## config.mk

```make
export PLATFORM = ihp-sg13g2
export DESIGN_NAME = fb_wr_arbiter
export DESIGN_NICKNAME = d
export VERILOG_FILES = /design/src/rtl/fb_wr_arbiter_pkg.sv /design/src/rtl/rr_pick.sv /design/src/rtl/fb_wr_arbiter.sv
export SDC_FILE = /design/constraint.sdc
export NUM_CORES = 1
export LEC_CHECK = 0
export BUFFER_PORTS_ARGS = -buffer_cell sg13g2_buf_2
export CAP_MARGIN = 20
export CORE_UTILIZATION = 40
export DETAILED_ROUTE_END_ITERATION = 6
export GPL_ROUTABILITY_DRIVEN = 0
export PLACE_DENSITY_LB_ADDON = 0.3
export SKIP_LAST_GASP = 1
export SYNTH_ARGS = -nofsm -noshare
export SYNTH_HDL_FRONTEND = slang
export SYNTH_SLANG_ARGS = --single-unit
```

## constraint.sdc

```tcl
create_clock -name clk -period 1.6 [get_ports clk]
set_input_delay 0.32 -clock clk [delete_from_list [all_inputs] [get_ports clk]]
set_output_delay 0.32 -clock clk [all_outputs]
set_load 0.01 [all_outputs]
```

## src/rtl/fb_wr_arbiter_pkg.sv

```systemverilog
// -----------------------------------------------------------------------------
// fb_wr_arbiter_pkg
//   Shared definitions for the framebuffer port arbiters.
//   - arb_state_t : arbiter FSM states (idle / port granted)
//   - GRANT_W     : width of the granted-engine index (supports up to 8 engines)
//   - cnt_width() : width of a beat counter that must hold 0..max_beats
// -----------------------------------------------------------------------------
package fb_wr_arbiter_pkg;

  typedef enum logic {
    ST_IDLE  = 1'b0,
    ST_GRANT = 1'b1
  } arb_state_t;

  localparam int GRANT_W = 3;

  function automatic int cnt_width(input int max_beats);
    return $clog2(max_beats + 1);
  endfunction

endpackage

```

## src/rtl/rr_pick.sv

```systemverilog
// -----------------------------------------------------------------------------
// rr_pick
//   Combinational round-robin selector. Searches req starting one position
//   after ptr (wrapping modulo NUM_REQ) and returns the first set index.
//   Implemented as rotate -> priority-encode -> unrotate so it can be shared
//   with the read-port arbiter.
// Ports
//   req     in  NUM_REQ  request vector
//   ptr     in  IDX_W    index of the most recently served requester
//   gnt_idx out IDX_W    selected requester (meaningful only when any=1)
//   any     out 1        at least one request is set
// -----------------------------------------------------------------------------
module rr_pick #(
  parameter int NUM_REQ = 5,
  parameter int IDX_W   = 3
) (
  input  logic [NUM_REQ-1:0] req,
  input  logic [IDX_W-1:0]   ptr,
  output logic [IDX_W-1:0]   gnt_idx,
  output logic               any
);

  // One extra bit so that (index + offset) never overflows before wrapping.
  localparam logic [IDX_W:0] N_L = (IDX_W + 1)'(NUM_REQ);

  // Both operands are < NUM_REQ, so a single conditional subtract is a full modulo.
  function automatic logic [IDX_W:0] wrap(input logic [IDX_W:0] v);
    return (v >= N_L) ? (v - N_L) : v;
  endfunction

  logic [IDX_W:0]   w_start;
  logic [IDX_W:0]   w_off;
  logic [IDX_W-1:0] w_pos;
  logic [NUM_REQ-1:0] w_rot;

  // NOTE: every variable written in always_comb gets a default first, so no
  // path can leave it unassigned and infer a latch.
  always_comb begin
    w_start = wrap({1'b0, ptr} + (IDX_W + 1)'(1));
    w_rot   = '0;
    w_pos   = '0;
    // Rotate: bit k of w_rot is requester (start + k) mod NUM_REQ.
    for (int k = 0; k < NUM_REQ; k++) begin
      w_pos    = IDX_W'(wrap(w_start + (IDX_W + 1)'(k)));
      w_rot[k] = req[w_pos];
    end
    // Priority-encode: lowest set bit of the rotated vector wins.
    w_off = '0;
    for (int k = NUM_REQ - 1; k >= 0; k--) begin
      if (w_rot[k]) w_off = (IDX_W + 1)'(k);
    end
    // Unrotate back to an absolute requester index.
    gnt_idx = IDX_W'(wrap(w_start + w_off));
    any     = |req;
  end

endmodule

```

## src/rtl/fb_wr_arbiter.sv

```systemverilog
// -----------------------------------------------------------------------------
// fb_wr_arbiter
//   Shares the single framebuffer write port between the 2D engines.
//   Round-robin grant with burst locking: an engine keeps the port until it
//   presents a beat with req_last, or until MAX_BURST beats were accepted.
//   A single registered output stage drives the framebuffer port at up to one
//   beat per clock.
// Ports
//   clk       in   1               system clock, rising edge
//   rst_      in   1               synchronous active-low reset
//   req_rts   in   NUM_REQ         engine i has a valid write beat
//   req_rtr   out  NUM_REQ         arbiter accepts the beat from engine i
//   req_last  in   NUM_REQ         beat from engine i ends its burst
//   req_addr  in   NUM_REQ*ADDR_W  packed addresses, engine i at [i*ADDR_W +: ADDR_W]
//   req_data  in   NUM_REQ*DATA_W  packed pixels, engine i at [i*DATA_W +: DATA_W]
//   fb_rts    out  1               framebuffer beat valid
//   fb_rtr    in   1               framebuffer accepts beat
//   fb_addr   out  ADDR_W          write address
//   fb_data   out  DATA_W          write pixel
//   grant_id  out  GRANT_W         engine currently granted (valid while busy)
//   busy      out  1               an engine owns the port
// -----------------------------------------------------------------------------
module fb_wr_arbiter
  import fb_wr_arbiter_pkg::*;
#(
  parameter int NUM_REQ   = 5,
  parameter int ADDR_W    = 19,
  parameter int DATA_W    = 8,
  parameter int MAX_BURST = 64
) (
  input  logic                       clk,
  input  logic                       rst_,
  input  logic [NUM_REQ-1:0]         req_rts,
  output logic [NUM_REQ-1:0]         req_rtr,
  input  logic [NUM_REQ-1:0]         req_last,
  input  logic [NUM_REQ*ADDR_W-1:0]  req_addr,
  input  logic [NUM_REQ*DATA_W-1:0]  req_data,
  output logic                       fb_rts,
  input  logic                       fb_rtr,
  output logic [ADDR_W-1:0]          fb_addr,
  output logic [DATA_W-1:0]          fb_data,
  output logic [GRANT_W-1:0]         grant_id,
  output logic                       busy
);

  localparam int               CNT_W    = cnt_width(MAX_BURST);
  localparam logic [CNT_W-1:0] CNT_LAST = CNT_W'(MAX_BURST - 1);

  arb_state_t         r_state;
  logic [GRANT_W-1:0] r_rr_ptr;
  logic [GRANT_W-1:0] r_grant_id;
  logic [CNT_W-1:0]   r_burst_cnt;
  logic               r_busy;
  logic               r_fb_rts;
  logic [ADDR_W-1:0]  r_fb_addr;
  logic [DATA_W-1:0]  r_fb_data;

  logic [GRANT_W-1:0] w_pick_idx;
  logic               w_pick_any;
  logic               w_out_free;
  logic               w_sel_rts;
  logic               w_sel_last;
  logic [ADDR_W-1:0]  w_sel_addr;
  logic [DATA_W-1:0]  w_sel_data;
  logic               w_accept;
  logic               w_release;

  rr_pick #(
    .NUM_REQ (NUM_REQ),
    .IDX_W   (GRANT_W)
  ) u_rr_pick (
    .req     (req_rts),
    .ptr     (r_rr_ptr),
    .gnt_idx (w_pick_idx),
    .any     (w_pick_any)
  );

  // The output register can take a new beat when empty or draining this cycle.
  assign w_out_free = !r_fb_rts || fb_rtr;

  // Select the granted engine's handshake and payload.
  always_comb begin
    w_sel_rts  = 1'b0;
    w_sel_last = 1'b0;
    w_sel_addr = '0;
    w_sel_data = '0;
    for (int i = 0; i < NUM_REQ; i++) begin
      if (r_grant_id == GRANT_W'(i)) begin
        w_sel_rts  = req_rts[i];
        w_sel_last = req_last[i];
        w_sel_addr = req_addr[i*ADDR_W +: ADDR_W];
        w_sel_data = req_data[i*DATA_W +: DATA_W];
      end
    end
  end

  // Only the granted engine ever sees rtr, and only in GRANT.
  always_comb begin
    req_rtr = '0;
    for (int i = 0; i < NUM_REQ; i++) begin
      req_rtr[i] = (r_state == ST_GRANT) && w_out_free && (r_grant_id == GRANT_W'(i));
    end
  end

  assign w_accept  = (r_state == ST_GRANT) && w_out_free && w_sel_rts;
  // The beat being accepted either ends the burst or is the MAX_BURST-th one.
  assign w_release = w_sel_last || (r_burst_cnt == CNT_LAST);

  // NOTE: sequential state is written with non-blocking assignments only, so
  // every register samples the pre-edge values of all others.
  always_ff @(posedge clk) begin
    if (!rst_) begin
      r_state     <= ST_IDLE;
      r_rr_ptr    <= GRANT_W'(NUM_REQ - 1);
      r_grant_id  <= '0;
      r_burst_cnt <= '0;
      r_busy      <= 1'b0;
      r_fb_rts    <= 1'b0;
      r_fb_addr   <= '0;
      r_fb_data   <= '0;
    end else begin
      // Drain the output stage; a beat loaded below in the same cycle wins.
      if (r_fb_rts && fb_rtr) r_fb_rts <= 1'b0;

      case (r_state)
        ST_IDLE: begin
          if (w_pick_any) begin
            r_grant_id <= w_pick_idx;
            r_state    <= ST_GRANT;
            r_busy     <= 1'b1;
          end
        end
        ST_GRANT: begin
          // A granted engine that pauses without last keeps the port.
          if (w_accept) begin
            r_fb_addr <= w_sel_addr;
            r_fb_data <= w_sel_data;
            r_fb_rts  <= 1'b1;
            if (w_release) begin
              r_state     <= ST_IDLE;
              r_busy      <= 1'b0;
              r_rr_ptr    <= r_grant_id;
              r_burst_cnt <= '0;
            end else begin
              r_burst_cnt <= r_burst_cnt + CNT_W'(1);
            end
          end
        end
        default: r_state <= ST_IDLE;
      endcase
    end
  end

  assign fb_rts   = r_fb_rts;
  assign fb_addr  = r_fb_addr;
  assign fb_data  = r_fb_data;
  assign grant_id = r_grant_id;
  assign busy     = r_busy;

endmodule

```

==> results_dict.tcl, run 1 <==
set metrics [dict create \
    crit_arrival_ns 1.71 \
    period_needed_ns 1.60 \
    critPathMaxStageDelay_ns 0.23 \
    post-place-cells 755 \
    clk_pin_slew_worst_paths_ns 0.05 \
    cp_num_buf_inv 1 \
    cts_buffers 9 \
    hpwl_um 17000 \
    start_kind "flip-flop" \
    core_area_mm2 0.0167 \
    status "finished with violations" \
    seq_area_mm2 0.00211 \
    relSlewSlack_pct 89.0 \
    num_antenna_cells 0 \
    pwr-share-comb_pct 35.5 \
    nWellTaps 0 \
    power_w 0.00333 \
    fin_skew_ns 0.00523 \
    seq_area_frac_synth_pct 31.2 \
    yosysTopAreaCellShare_pct 31.2 \
    net-switching-power_w 0.000907 \
    fillCellCount 1006 \
    setup_viol 1 \
    syn_inst 474 \
    synth.top_cells.by_count "nor2_1, dfrbpq_1, o21ai_1, nand2_1, a21oi_1" \
    die_y_um 165 \
    power_density_mw_per_mm2 360 \
    synthToLayoutAreaGrowth_pct 36.7 \
    avgSynthCellArea_um2 14.3 \
    clockPowerShare_pct 14.0 \
    cp_max_fo 7 \
    fanout_violations 0 \
    grt_pass1_vias 4424 \
    vias_per_cell 5.63 \
    synth_most_common_cell "nor2_1" \
    fin_crit_sh_pct 100 \
    maxCapViolCount 0 \
    hold_path_class "reg2reg" \
    crit_family "simple AND/OR/NAND/NOR gates" \
    io-pin-count 185 \
    multi_input_area_mm2 0.00404 \
    synth_seq_cells 43 \
    peakVddDrop_mv 10.9 \
    yosys_most_used_dff "dfrbpq_1" \
    dr.pass1.iters 4 \
    worstSetupPathType "reg2reg" \
    syn_area_mm2 0.00676 \
    totalWireLength_um 20000 \
    fp.dieW_um 165 \
    routedWlPerCell_um 25.8 \
    setup_slack_ns -0.00491 \
    ys_types 41 \
    end_kind "flip-flop" \
    drc_errors 0 \
    intPower_w 0.00242 \
    grt_max_degree 9 \
    finalMaxSlewViolations 0 \
    vias 4375 \
    dieArea_mm2 0.0272 \
    fin_nets 922 \
    io_buffers 184 \
    start_util_pct 40.6 \
    cts.sinks 43 \
    cts_tree "done" \
    grt_util_all_layers_pct 9.44 \
    clk_latency_ns 0.23 \
    synth.area.top_cells "dfrbpq_1, mux2_1, a221oi_1, nor2_1, o21ai_1" \
    critPathSlowestCell "dfrbpq_2" \
    path_cells "buf_2 > nand2b_2 > mux2_1 > a221oi_1 > or2_1 > a221oi_1 > or3_2 > nand3b_1 > mux2_1 > a21oi_2" \
    yosysWarnings 1 \
    synth_top_cell_by_area "dfrbpq_1" \
    wl_metal2_um 10700 \
    leakage_nw 504 \
    grt_antenna_before_repair 0 \
    row_count 34 \
    cts_buffer_depth 2 \
    metal3_length_um 8610 \
    fmax_mhz 623 \
    max_slew.worst_pin.slew_ns 0.277 \
    metal4_length_um 677 \
    h-tree-depth 3 \
    drtAntennaViolNets 0 \
    overflow 0 \
    utilization_pct 55.5 \
    fin_cells 777 \
    required_ns 1.71 \
    rrSetupSlack_ns -0.005 \
    grt_setup_unrepaired "yes" \
    swShare_pct 27.3 \
    drt_iter0_markers 294 \
    violations "negative setup slack" \
    cts-root-buf "buf_4" \
    drive_above_1_share_pct 31.0 \
    fin_tns_setup_ns -0.00491 \
    grt_pass1_wl_um 29300 \
    p_seq_share_pct 50.5 \
    final_hold_viol_count 0 \
]
sequential cells by signal (all words and copies together), names as in the netlist:
signal,cells
r_burst_cnt,7
busy,1
fb_rts,1
r_state,1
fb_data,8
grant_id,3
fb_addr,19
r_rr_ptr,3
cell type report:
| class | count | share of cell area, % |
|---|---|---|
| Clock inverter | 5 | 0.295 |
| Multi-Input combinational cell | 372 | 43.8 |
| Sequential cell | 43 | 22.9 |
| Inverter | 12 | 0.844 |
| Timing Repair Buffer | 293 | 27.4 |
| Clock buffer | 9 | 1.41 |
| Tie cell | 43 | 3.38 |
placed cells by master, fill, tap and decap left out, types with 3 or more instances in the layout:
cell,instances
o21ai_1,39
nor3_1,30
nor2_2,3
nand4_1,3
mux2_2,3
a22oi_1,10
nand2b_1,11
nor2b_1,7
buf_1,84
tiehi,43
nor2b_2,4
inv_1,12
mux4_1,7
nor2_1,55
mux2_1,29
dfrbpq_2,3
nand2_1,37
xnor2_1,3
a21oi_1,36
nand3_1,3
buf_2,205
a21o_1,5
and2_1,33
a221oi_1,32
inv_2,4
dfrbpq_1,40
or2_1,6
buf_4,12
per-stage QoR:
step | hold slack [ns] | area (µm²) | setup WS (ns)
2_1_floorplan | 0.250 | 7070 | 0.0502
6_report | 0.280 | 9240 | -0.00491
5_1_grt | 0.285 | 9240 | -0.143
3_3_place_gp | 0.261 | 8980 | -0.0596
3_5_place_dp | 0.269 | 8980 | -0.0944
4_1_cts | 0.282 | 9160 | 0.00214
power groups by stage:
| stage | clock network [W] | logic (W) | registers, W |
|---|---|---|---|
| 4_1_cts | 0.000477 | 0.00116 | 0.00168 |
| 3_3_place_gp | 0 | 0.00113 | 0.00169 |
| 3_5_place_dp | 0 | 0.00115 | 0.00170 |
| 5_1_grt | 0.000524 | 0.00130 | 0.00169 |
| 6_report | 0.000465 | 0.00118 | 0.00168 |
| 2_1_floorplan | 0 | 0.000709 | 0.00170 |
cells by family after synthesis:
logic type | Yosys count | synth area share [%]
and+or+nand+nor | 205 | 26.2
xor gates and xnor gates | 5 | 1.07
AOI/OAI and AO/OA | 123 | 19.7
DFF | 43 | 31.2
muxes | 39 | 12.6
buffers and inverters | 58 | 9.15
other | 1 | 0.107
per-layer routing:
metal   global-route usage (%)  up-vias  part of all wire [%]
Metal1                       -     2291                     -
Metal2                    24.3     1980                    54
Metal3                    14.5      104                    43
Metal4                       0        0                   3.4
Metal5                       0        -                     0
path summary, 6_finish.rpt:
path	from	endpoint	cells after the start
worst min-delay path	r_burst_cnt[6]$_SDFFE_PN0P_	r_burst_cnt[6]$_SDFFE_PN0P_	2
worst max-delay path	r_rr_ptr[0]$_SDFFE_PN0P_	grant_id[0]$_SDFFE_PN0P_	10
worst max register to register	r_rr_ptr[0]$_SDFFE_PN0P_	grant_id[0]$_SDFFE_PN0P_	10
worst min register to register	r_burst_cnt[6]$_SDFFE_PN0P_	r_burst_cnt[6]$_SDFFE_PN0P_	2
worst min-delay path: cells and delay by family, from the launching register on:
kind | cells | cell delay, ns
AOI/OAI and AO/OA | 1 | 0.03
DFF | 1 | 0.19
and+or+nand+nor | 1 | 0.04
what timing repair did:
| action | 4_1_cts | 5_1_grt |
|---|---|---|
| setup buffers | 1 | 7 |
| endpoints found under the setup margin | 4 | 10 |
| pin swaps | 2 | 9 |
| hold buffers | 0 | 0 |
| gates cloned | 0 | 0 |
| gates resized for setup | 5 | 7 |
(Power assumes the default switching activity.)
==> inputs of run 2 (changes only) <==
--- a/config.mk
+++ b/config.mk
@@ -7,6 +7,7 @@
 export LEC_CHECK = 0
 export BUFFER_PORTS_ARGS = -buffer_cell sg13g2_buf_2
 export CAP_MARGIN = 20
+export CORE_MARGIN = 20
 export CORE_UTILIZATION = 40
 export DETAILED_ROUTE_END_ITERATION = 6
 export GPL_ROUTABILITY_DRIVEN = 0
==> run 2 against run 1 <==
Compared with the run above: the flow still finishes with violations (negative setup slack); global-route usage is 0.27 points higher; power rose by 1.3%; wire length is 7.0% higher; register-to-register slack worse by 0.06 ns; final area up 1.6%; combinational power rose by 4%; largest cell class unchanged; first-iteration DRC count is 58% higher; non-clock buffer count is 3 higher; critical endpoint unchanged; die area increased by 6.2%; clock skew shrank 0.00080 ns; largest power group unchanged; count of clock-buffer cells in the layout is the same; sequential cell count did not move; highest routed layer is now Metal5.
==> results_dict.tcl, run 2 (synthesis gave the netlist of run 1 again) <==
set metrics [dict create \
    status "finished with violations" \
    violations "negative setup slack" \
    hold_path_class "reg2reg" \
    regToRegEndpoint "grant_id[0]$_SDFFE_PN0P_" \
    h-tree-depth 3 \
    vias_per_cell 5.83 \
    num_antenna_cells 0 \
    critPathMaxStageDelay_ns 0.24 \
    worstSetupPathType "reg2reg" \
    grt_setup_unrepaired "yes" \
    totalWireLength_um 21400 \
    core_area_mm2 0.0162 \
    hold_start "r_burst_cnt[6]$_SDFFE_PN0P_" \
    postCtsHoldBufs 0 \
    grt_pass1_wl_um 31900 \
    grt_util_all_layers_pct 9.71 \
    critPathSlowestCell "dfrbpq_2" \
    r2r_start "r_rr_ptr[2]$_SDFFE_PN1P_" \
    hpwl_um 18000 \
    clk_latency_ns 0.23 \
    start_util_pct 41.8 \
    pwr-share-comb_pct 36.4 \
    net-switching-power_w 0.000924 \
    rrSetupSlack_ns -0.07 \
    fmax_mhz 600 \
    swShare_pct 27.4 \
    maxCapViolCount 0 \
    cts-root-buf "buf_4" \
    io_buffers 184 \
    fin_crit_sh_pct 104 \
    final_hold_viol_count 0 \
    cts.sinks 43 \
    cts_tree "done" \
    drt_iter0_markers 464 \
    grt_max_degree 9 \
    relSlewSlack_pct 89.5 \
    clk_pin_slew_worst_paths_ns 0.05 \
    leakage_nw 475 \
    max_slew.worst_pin.slew_ns 0.264 \
    hold_path_depth 2 \
    cp_max_fo 6 \
    crit_arrival_ns 1.77 \
    drtAntennaViolNets 0 \
    min_to "r_burst_cnt[6]$_SDFFE_PN0P_" \
    fanout_violations 0 \
    period_needed_ns 1.67 \
    power_density_mw_per_mm2 359 \
    largest_reg_flops 19 \
    fin_skew_ns 0.00442 \
    setup_slack_ns -0.0662 \
    io-pin-count 185 \
    routedWlPerCell_um 27.5 \
    busiest_layer "Metal2" \
    dr.pass1.iters 5 \
    synthToLayoutAreaGrowth_pct 38.8 \
    peakVddDrop_mv 10.4 \
    fp.dieW_um 170 \
    post-place-cells 750 \
    cts_buffers 9 \
    fin_nets 925 \
    setup_viol 3 \
    fillCellCount 936 \
    rr_worst_depth 10 \
    p_seq_share_pct 50.0 \
    row_count 33 \
    die_y_um 170 \
    layout_common_cells "buf_2, buf_1, nor2_1" \
    end_kind "flip-flop" \
    dieArea_mm2 0.0289 \
    layout_commonest_cell "buf_2" \
    drc_errors 0 \
    fin_cells 780 \
    use_metal3_pct 15.2 \
    fin_tns_setup_ns -0.118 \
    grt_antenna_before_repair 0 \
    intPower_w 0.00245 \
    start_kind "flip-flop" \
    grt_pass1_vias 4582 \
    required_ns 1.71 \
    fin_hold_ws_ns 0.288 \
    overflow 0 \
    finalMaxSlewViolations 0 \
    path_cells "buf_8 > mux2_2 > mux2_1 > nand3b_1 > buf_1 > a221oi_1 > or3_2 > nand3b_1 > mux2_1 > a21oi_2" \
    vias 4550 \
    nWellTaps 0 \
    metal4_usage_pct 0.111 \
    cts_buffer_depth 2 \
    metal2_usage_pct 24.6 \
    drive_above_1_share_pct 31.3 \
    clockPowerShare_pct 13.6 \
]
## run 2: per-stage QoR
step / util (%) / instance area (µm²) / worst slack (ns) / total power [W]
final: 58.0 / 9380 / -0.0662 / 0.00337
after CTS: 57.5 / 9300 / -0.00453 / 0.00335
after floorplan: - / 7070 / 0.0502 / 0.00241
after global routing: 58.0 / 9380 / -0.152 / 0.00354
after global placement: 55.9 / 9030 / -0.0434 / 0.00284
after detailed placement: 55.9 / 9030 / -0.120 / 0.00287
## run 2: worst max path at each step
stage	from	to	slack, ns	cells past startpoint
after global routing	r_rr_ptr[0]$_SDFFE_PN0P_	grant_id[0]$_SDFFE_PN0P_	-0.15	12
after detailed placement	req_rts[3]	grant_id[0]$_SDFFE_PN0P_	-0.12	10
after global placement	r_rr_ptr[0]$_SDFFE_PN0P_	grant_id[0]$_SDFFE_PN0P_	-0.04	10
after CTS	r_rr_ptr[1]$_SDFFE_PN0P_	grant_id[1]$_SDFFE_PN0P_	-0.005	10
after floorplan	req_rts[0]	grant_id[0]$_SDFFE_PN0P_	0.05	10
final	r_rr_ptr[2]$_SDFFE_PN1P_	grant_id[0]$_SDFFE_PN0P_	-0.07	10
## run 2: area by class of cell
cell class / count / area (µm²) / share of cell area [%]
Multi-Input combinational cell: 372 / 4050 / 43.2
Timing Repair Buffer: 296 / 2670 / 28.5
Sequential cell: 43 / 2110 / 22.5
Tie cell: 43 / 312 / 3.33
Clock buffer: 9 / 131 / 1.39
Inverter: 12 / 76.2 / 0.812
Clock inverter: 5 / 27.2 / 0.290
## run 2: worst max-delay path: cells and delay by family (launching register included)
| family | cells | cell delay [ns] |
|---|---|---|
| compound gates | 2 | 0.24 |
| buf+inv | 2 | 0.21 |
| flops | 1 | 0.24 |
| mux | 3 | 0.45 |
| simple gates | 3 | 0.39 |
## run 2: metal layers
metal | routed length (µm) | vias to the layer above | share of wire, %
Metal5 | 4 | - | 0.019
Metal4 | 990 | 2 | 4.6
Metal3 | 9480 | 180 | 44
Metal2 | 10900 | 2069 | 51
Metal1 | - | 2299 | -
## run 2: power by group through the flow
stage	registers, W	logic (W)	clock network (W)
3_3_place_gp	0.00169	0.00114	0
2_1_floorplan	0.00170	0.000709	0
3_5_place_dp	0.00170	0.00117	0
5_1_grt	0.00169	0.00133	0.000514
6_report	0.00169	0.00123	0.000458
4_1_cts	0.00168	0.00120	0.000471
## run 2: timing repair
item                       4_1_cts  5_1_grt
setup buffers                   11        5
pin swaps                        5        9
gates resized for setup          7       13
setup endpoints to repair        9       27
==> inputs of run 3 (changes only) <==
--- a/config.mk
+++ b/config.mk
@@ -9,8 +9,8 @@
 export CAP_MARGIN = 20
 export CORE_MARGIN = 20
 export CORE_UTILIZATION = 40
+export CTS_BUF_LIST = sg13g2_buf_16
 export DETAILED_ROUTE_END_ITERATION = 6
-export GPL_ROUTABILITY_DRIVEN = 0
 export PLACE_DENSITY_LB_ADDON = 0.3
 export SKIP_LAST_GASP = 1
 export SYNTH_ARGS = -nofsm -noshare
==> run 3 against run 2 <==
Compared with the run above: the run still ends with negative setup slack unresolved; fmax is 0.99% higher; non-clock buffer count is 1 higher; sequential share of layout area is 0.63 points lower; hold slack got worse by 0.0078 ns; cell count up 0.13%; via count grew 1.9%; register-to-register slack better by 0.02 ns; wire length hardly changed; critical path depth is the same; clock skew shrank 0.0012 ns; die area did not move; critical endpoint unchanged.
==> results_dict.tcl, run 3 (synthesis gave the netlist of run 1 again) <==
set metrics [dict create \
    end_kind "flip-flop" \
    grt_setup_unrepaired "yes" \
    setup_slack_ns -0.0498 \
    period_needed_ns 1.65 \
    routedWlPerCell_um 27.4 \
    hold_path_class "reg2reg" \
    gp_congestion 0.587 \
    crit_arrival_ns 1.69 \
    multi_input_area_mm2 0.00406 \
    maxCapViolCount 0 \
    layout_common_cells "buf_2, buf_1, nor2_1" \
    fanout_violations 0 \
    start_util_pct 41.8 \
    violations "negative setup slack" \
    h-tree-depth 3 \
    num_antenna_cells 0 \
    synthToLayoutAreaGrowth_pct 42.8 \
    fmax_mhz 606 \
    io-pin-count 185 \
    hpwl_um 18000 \
    min_to "r_burst_cnt[6]$_SDFFE_PN0P_" \
    drtAntennaViolNets 0 \
    grt_pass1_wl_um 31800 \
    regToRegEndpoint "grant_id[0]$_SDFFE_PN0P_" \
    dr.pass1.iters 5 \
    critPathMaxStageDelay_ns 0.23 \
    cts-root-buf "buf_16" \
    required_ns 1.64 \
    final_hold_viol_count 0 \
    busiest_layer "Metal2" \
    cts_tree "done" \
    seq_area_mm2 0.00211 \
    grt_pass1_vias 4582 \
    fin_skew_ns 0.00320 \
    critPathSlowestCell "dfrbpq_2" \
    overflow 0 \
    fp.dieW_um 170 \
    crit_family "multiplexers" \
    vias_per_cell 5.94 \
    largest_reg_flops 19 \
    path_cells "buf_8 > mux2_2 > mux2_1 > nand3b_1 > buf_1 > a221oi_1 > or3_2 > nand3b_1 > mux2_1 > a21oi_2" \
    peakVddDrop_mv 11.0 \
    drt_iter0_markers 362 \
    fillCellCount 912 \
    drive_above_1_share_pct 31.1 \
    cp_num_buf_inv 2 \
    power_density_mw_per_mm2 423 \
    cts_buffers 9 \
    status "finished with violations" \
    metal2_usage_pct 24.7 \
    max_slew.worst_pin.slew_ns 0.272 \
    cp_max_fo 6 \
    leakage_nw 467 \
    clk_pin_slew_worst_paths_ns 0.02 \
    fin_crit_sh_pct 103 \
    finalMaxSlewViolations 0 \
    fin_nets 926 \
    fin_hold_ws_ns 0.281 \
    startpoint "r_rr_ptr[2]$_SDFFE_PN1P_" \
    row_count 33 \
    hold_start "r_burst_cnt[6]$_SDFFE_PN0P_" \
    grt_max_degree 9 \
    dieArea_mm2 0.0289 \
    relSlewSlack_pct 89.1 \
    core_area_mm2 0.0162 \
    grt_antenna_before_repair 0 \
    grt_util_all_layers_pct 9.70 \
    hold_path_depth 2 \
    rr_worst_depth 10 \
    utilization_pct 59.7 \
    die_y_um 170 \
    rrSetupSlack_ns -0.05 \
    layout_commonest_cell "buf_2" \
    totalWireLength_um 21400 \
    cts.sinks 43 \
    io_buffers 184 \
    nWellTaps 0 \
    use_metal3_pct 15.2 \
    cts_buffer_depth 2 \
    start_kind "flip-flop" \
    vias 4636 \
    setup_viol 3 \
    worstSetupPathType "reg2reg" \
    clk_latency_ns 0.16 \
    r2r_start "r_rr_ptr[2]$_SDFFE_PN1P_" \
    metal4_usage_pct 0 \
    drc_errors 0 \
]
run 3: changes by cell type in the layout (fill, tap and decap cells not counted):
cell,before,now
buf_1,85,88
buf_8,9,8
a21oi_1,36,35
a21oi_2,1,2
buf_2,200,199
buf_16,0,9
buf_4,11,2
run 3: repair_timing:
item | CTS | global route
hold buffers | 0 | 0
pin swaps | 8 | 9
gates resized for setup | 5 | 13
setup endpoints to repair | 7 | 35
setup buffers | 10 | 7
run 3: final cells by class:
type | instances | area share (%)
inverters | 12 | 0.789
clock inverters | 5 | 0.282
flip-flops and latches | 43 | 21.9
clock buffers | 9 | 4.23
repair buffers | 297 | 27.6
tie cells | 43 | 3.23
multi-input cells | 372 | 42.0
run 3: metrics by stage:
stage,total power [W],TNS [ns],instances,setup slack (ns),cell area [µm²]
6_report,0.00409,-0.117,781,-0.0498,9660
5_1_grt,0.00426,-0.427,781,-0.143,9660
4_1_cts,0.00407,0,774,0.00403,9560
3_5_place_dp,0.00287,-0.436,750,-0.120,9030
3_3_place_gp,0.00284,-0.120,750,-0.0434,9030
2_1_floorplan,0.00241,0,516,0.0502,7070
run 3: per-layer routing:
layer   routed length [µm]  part of all wire (%)
Metal5                  26                  0.12
Metal3                9390                    44
Metal4                 957                   4.5
Metal2               11000                    52
run 3: worst max path at each step:
stage	endpoint	slack (ns)	cells past startpoint
global route	grant_id[0]$_SDFFE_PN0P_	-0.14	12
CTS	grant_id[1]$_SDFFE_PN0P_	0.004	10
global placement	grant_id[0]$_SDFFE_PN0P_	-0.04	10
finish	grant_id[0]$_SDFFE_PN0P_	-0.05	10
floorplan	grant_id[0]$_SDFFE_PN0P_	0.05	10
detailed placement	grant_id[0]$_SDFFE_PN0P_	-0.12	10
run 3: power by group:
group          switching (W)  internal [W]
registers          0.0000591       0.00163
clock network       0.000337      0.000825
logic               0.000624      0.000606
total                0.00102       0.00307
run 3: worst min-delay path, delay by kind of cell (launching register included):
family / cells / cell delay, ns
DFF: 1 / 0.18
and+or+nand+nor: 1 / 0.04
AOI/OAI and AO/OA: 1 / 0.03
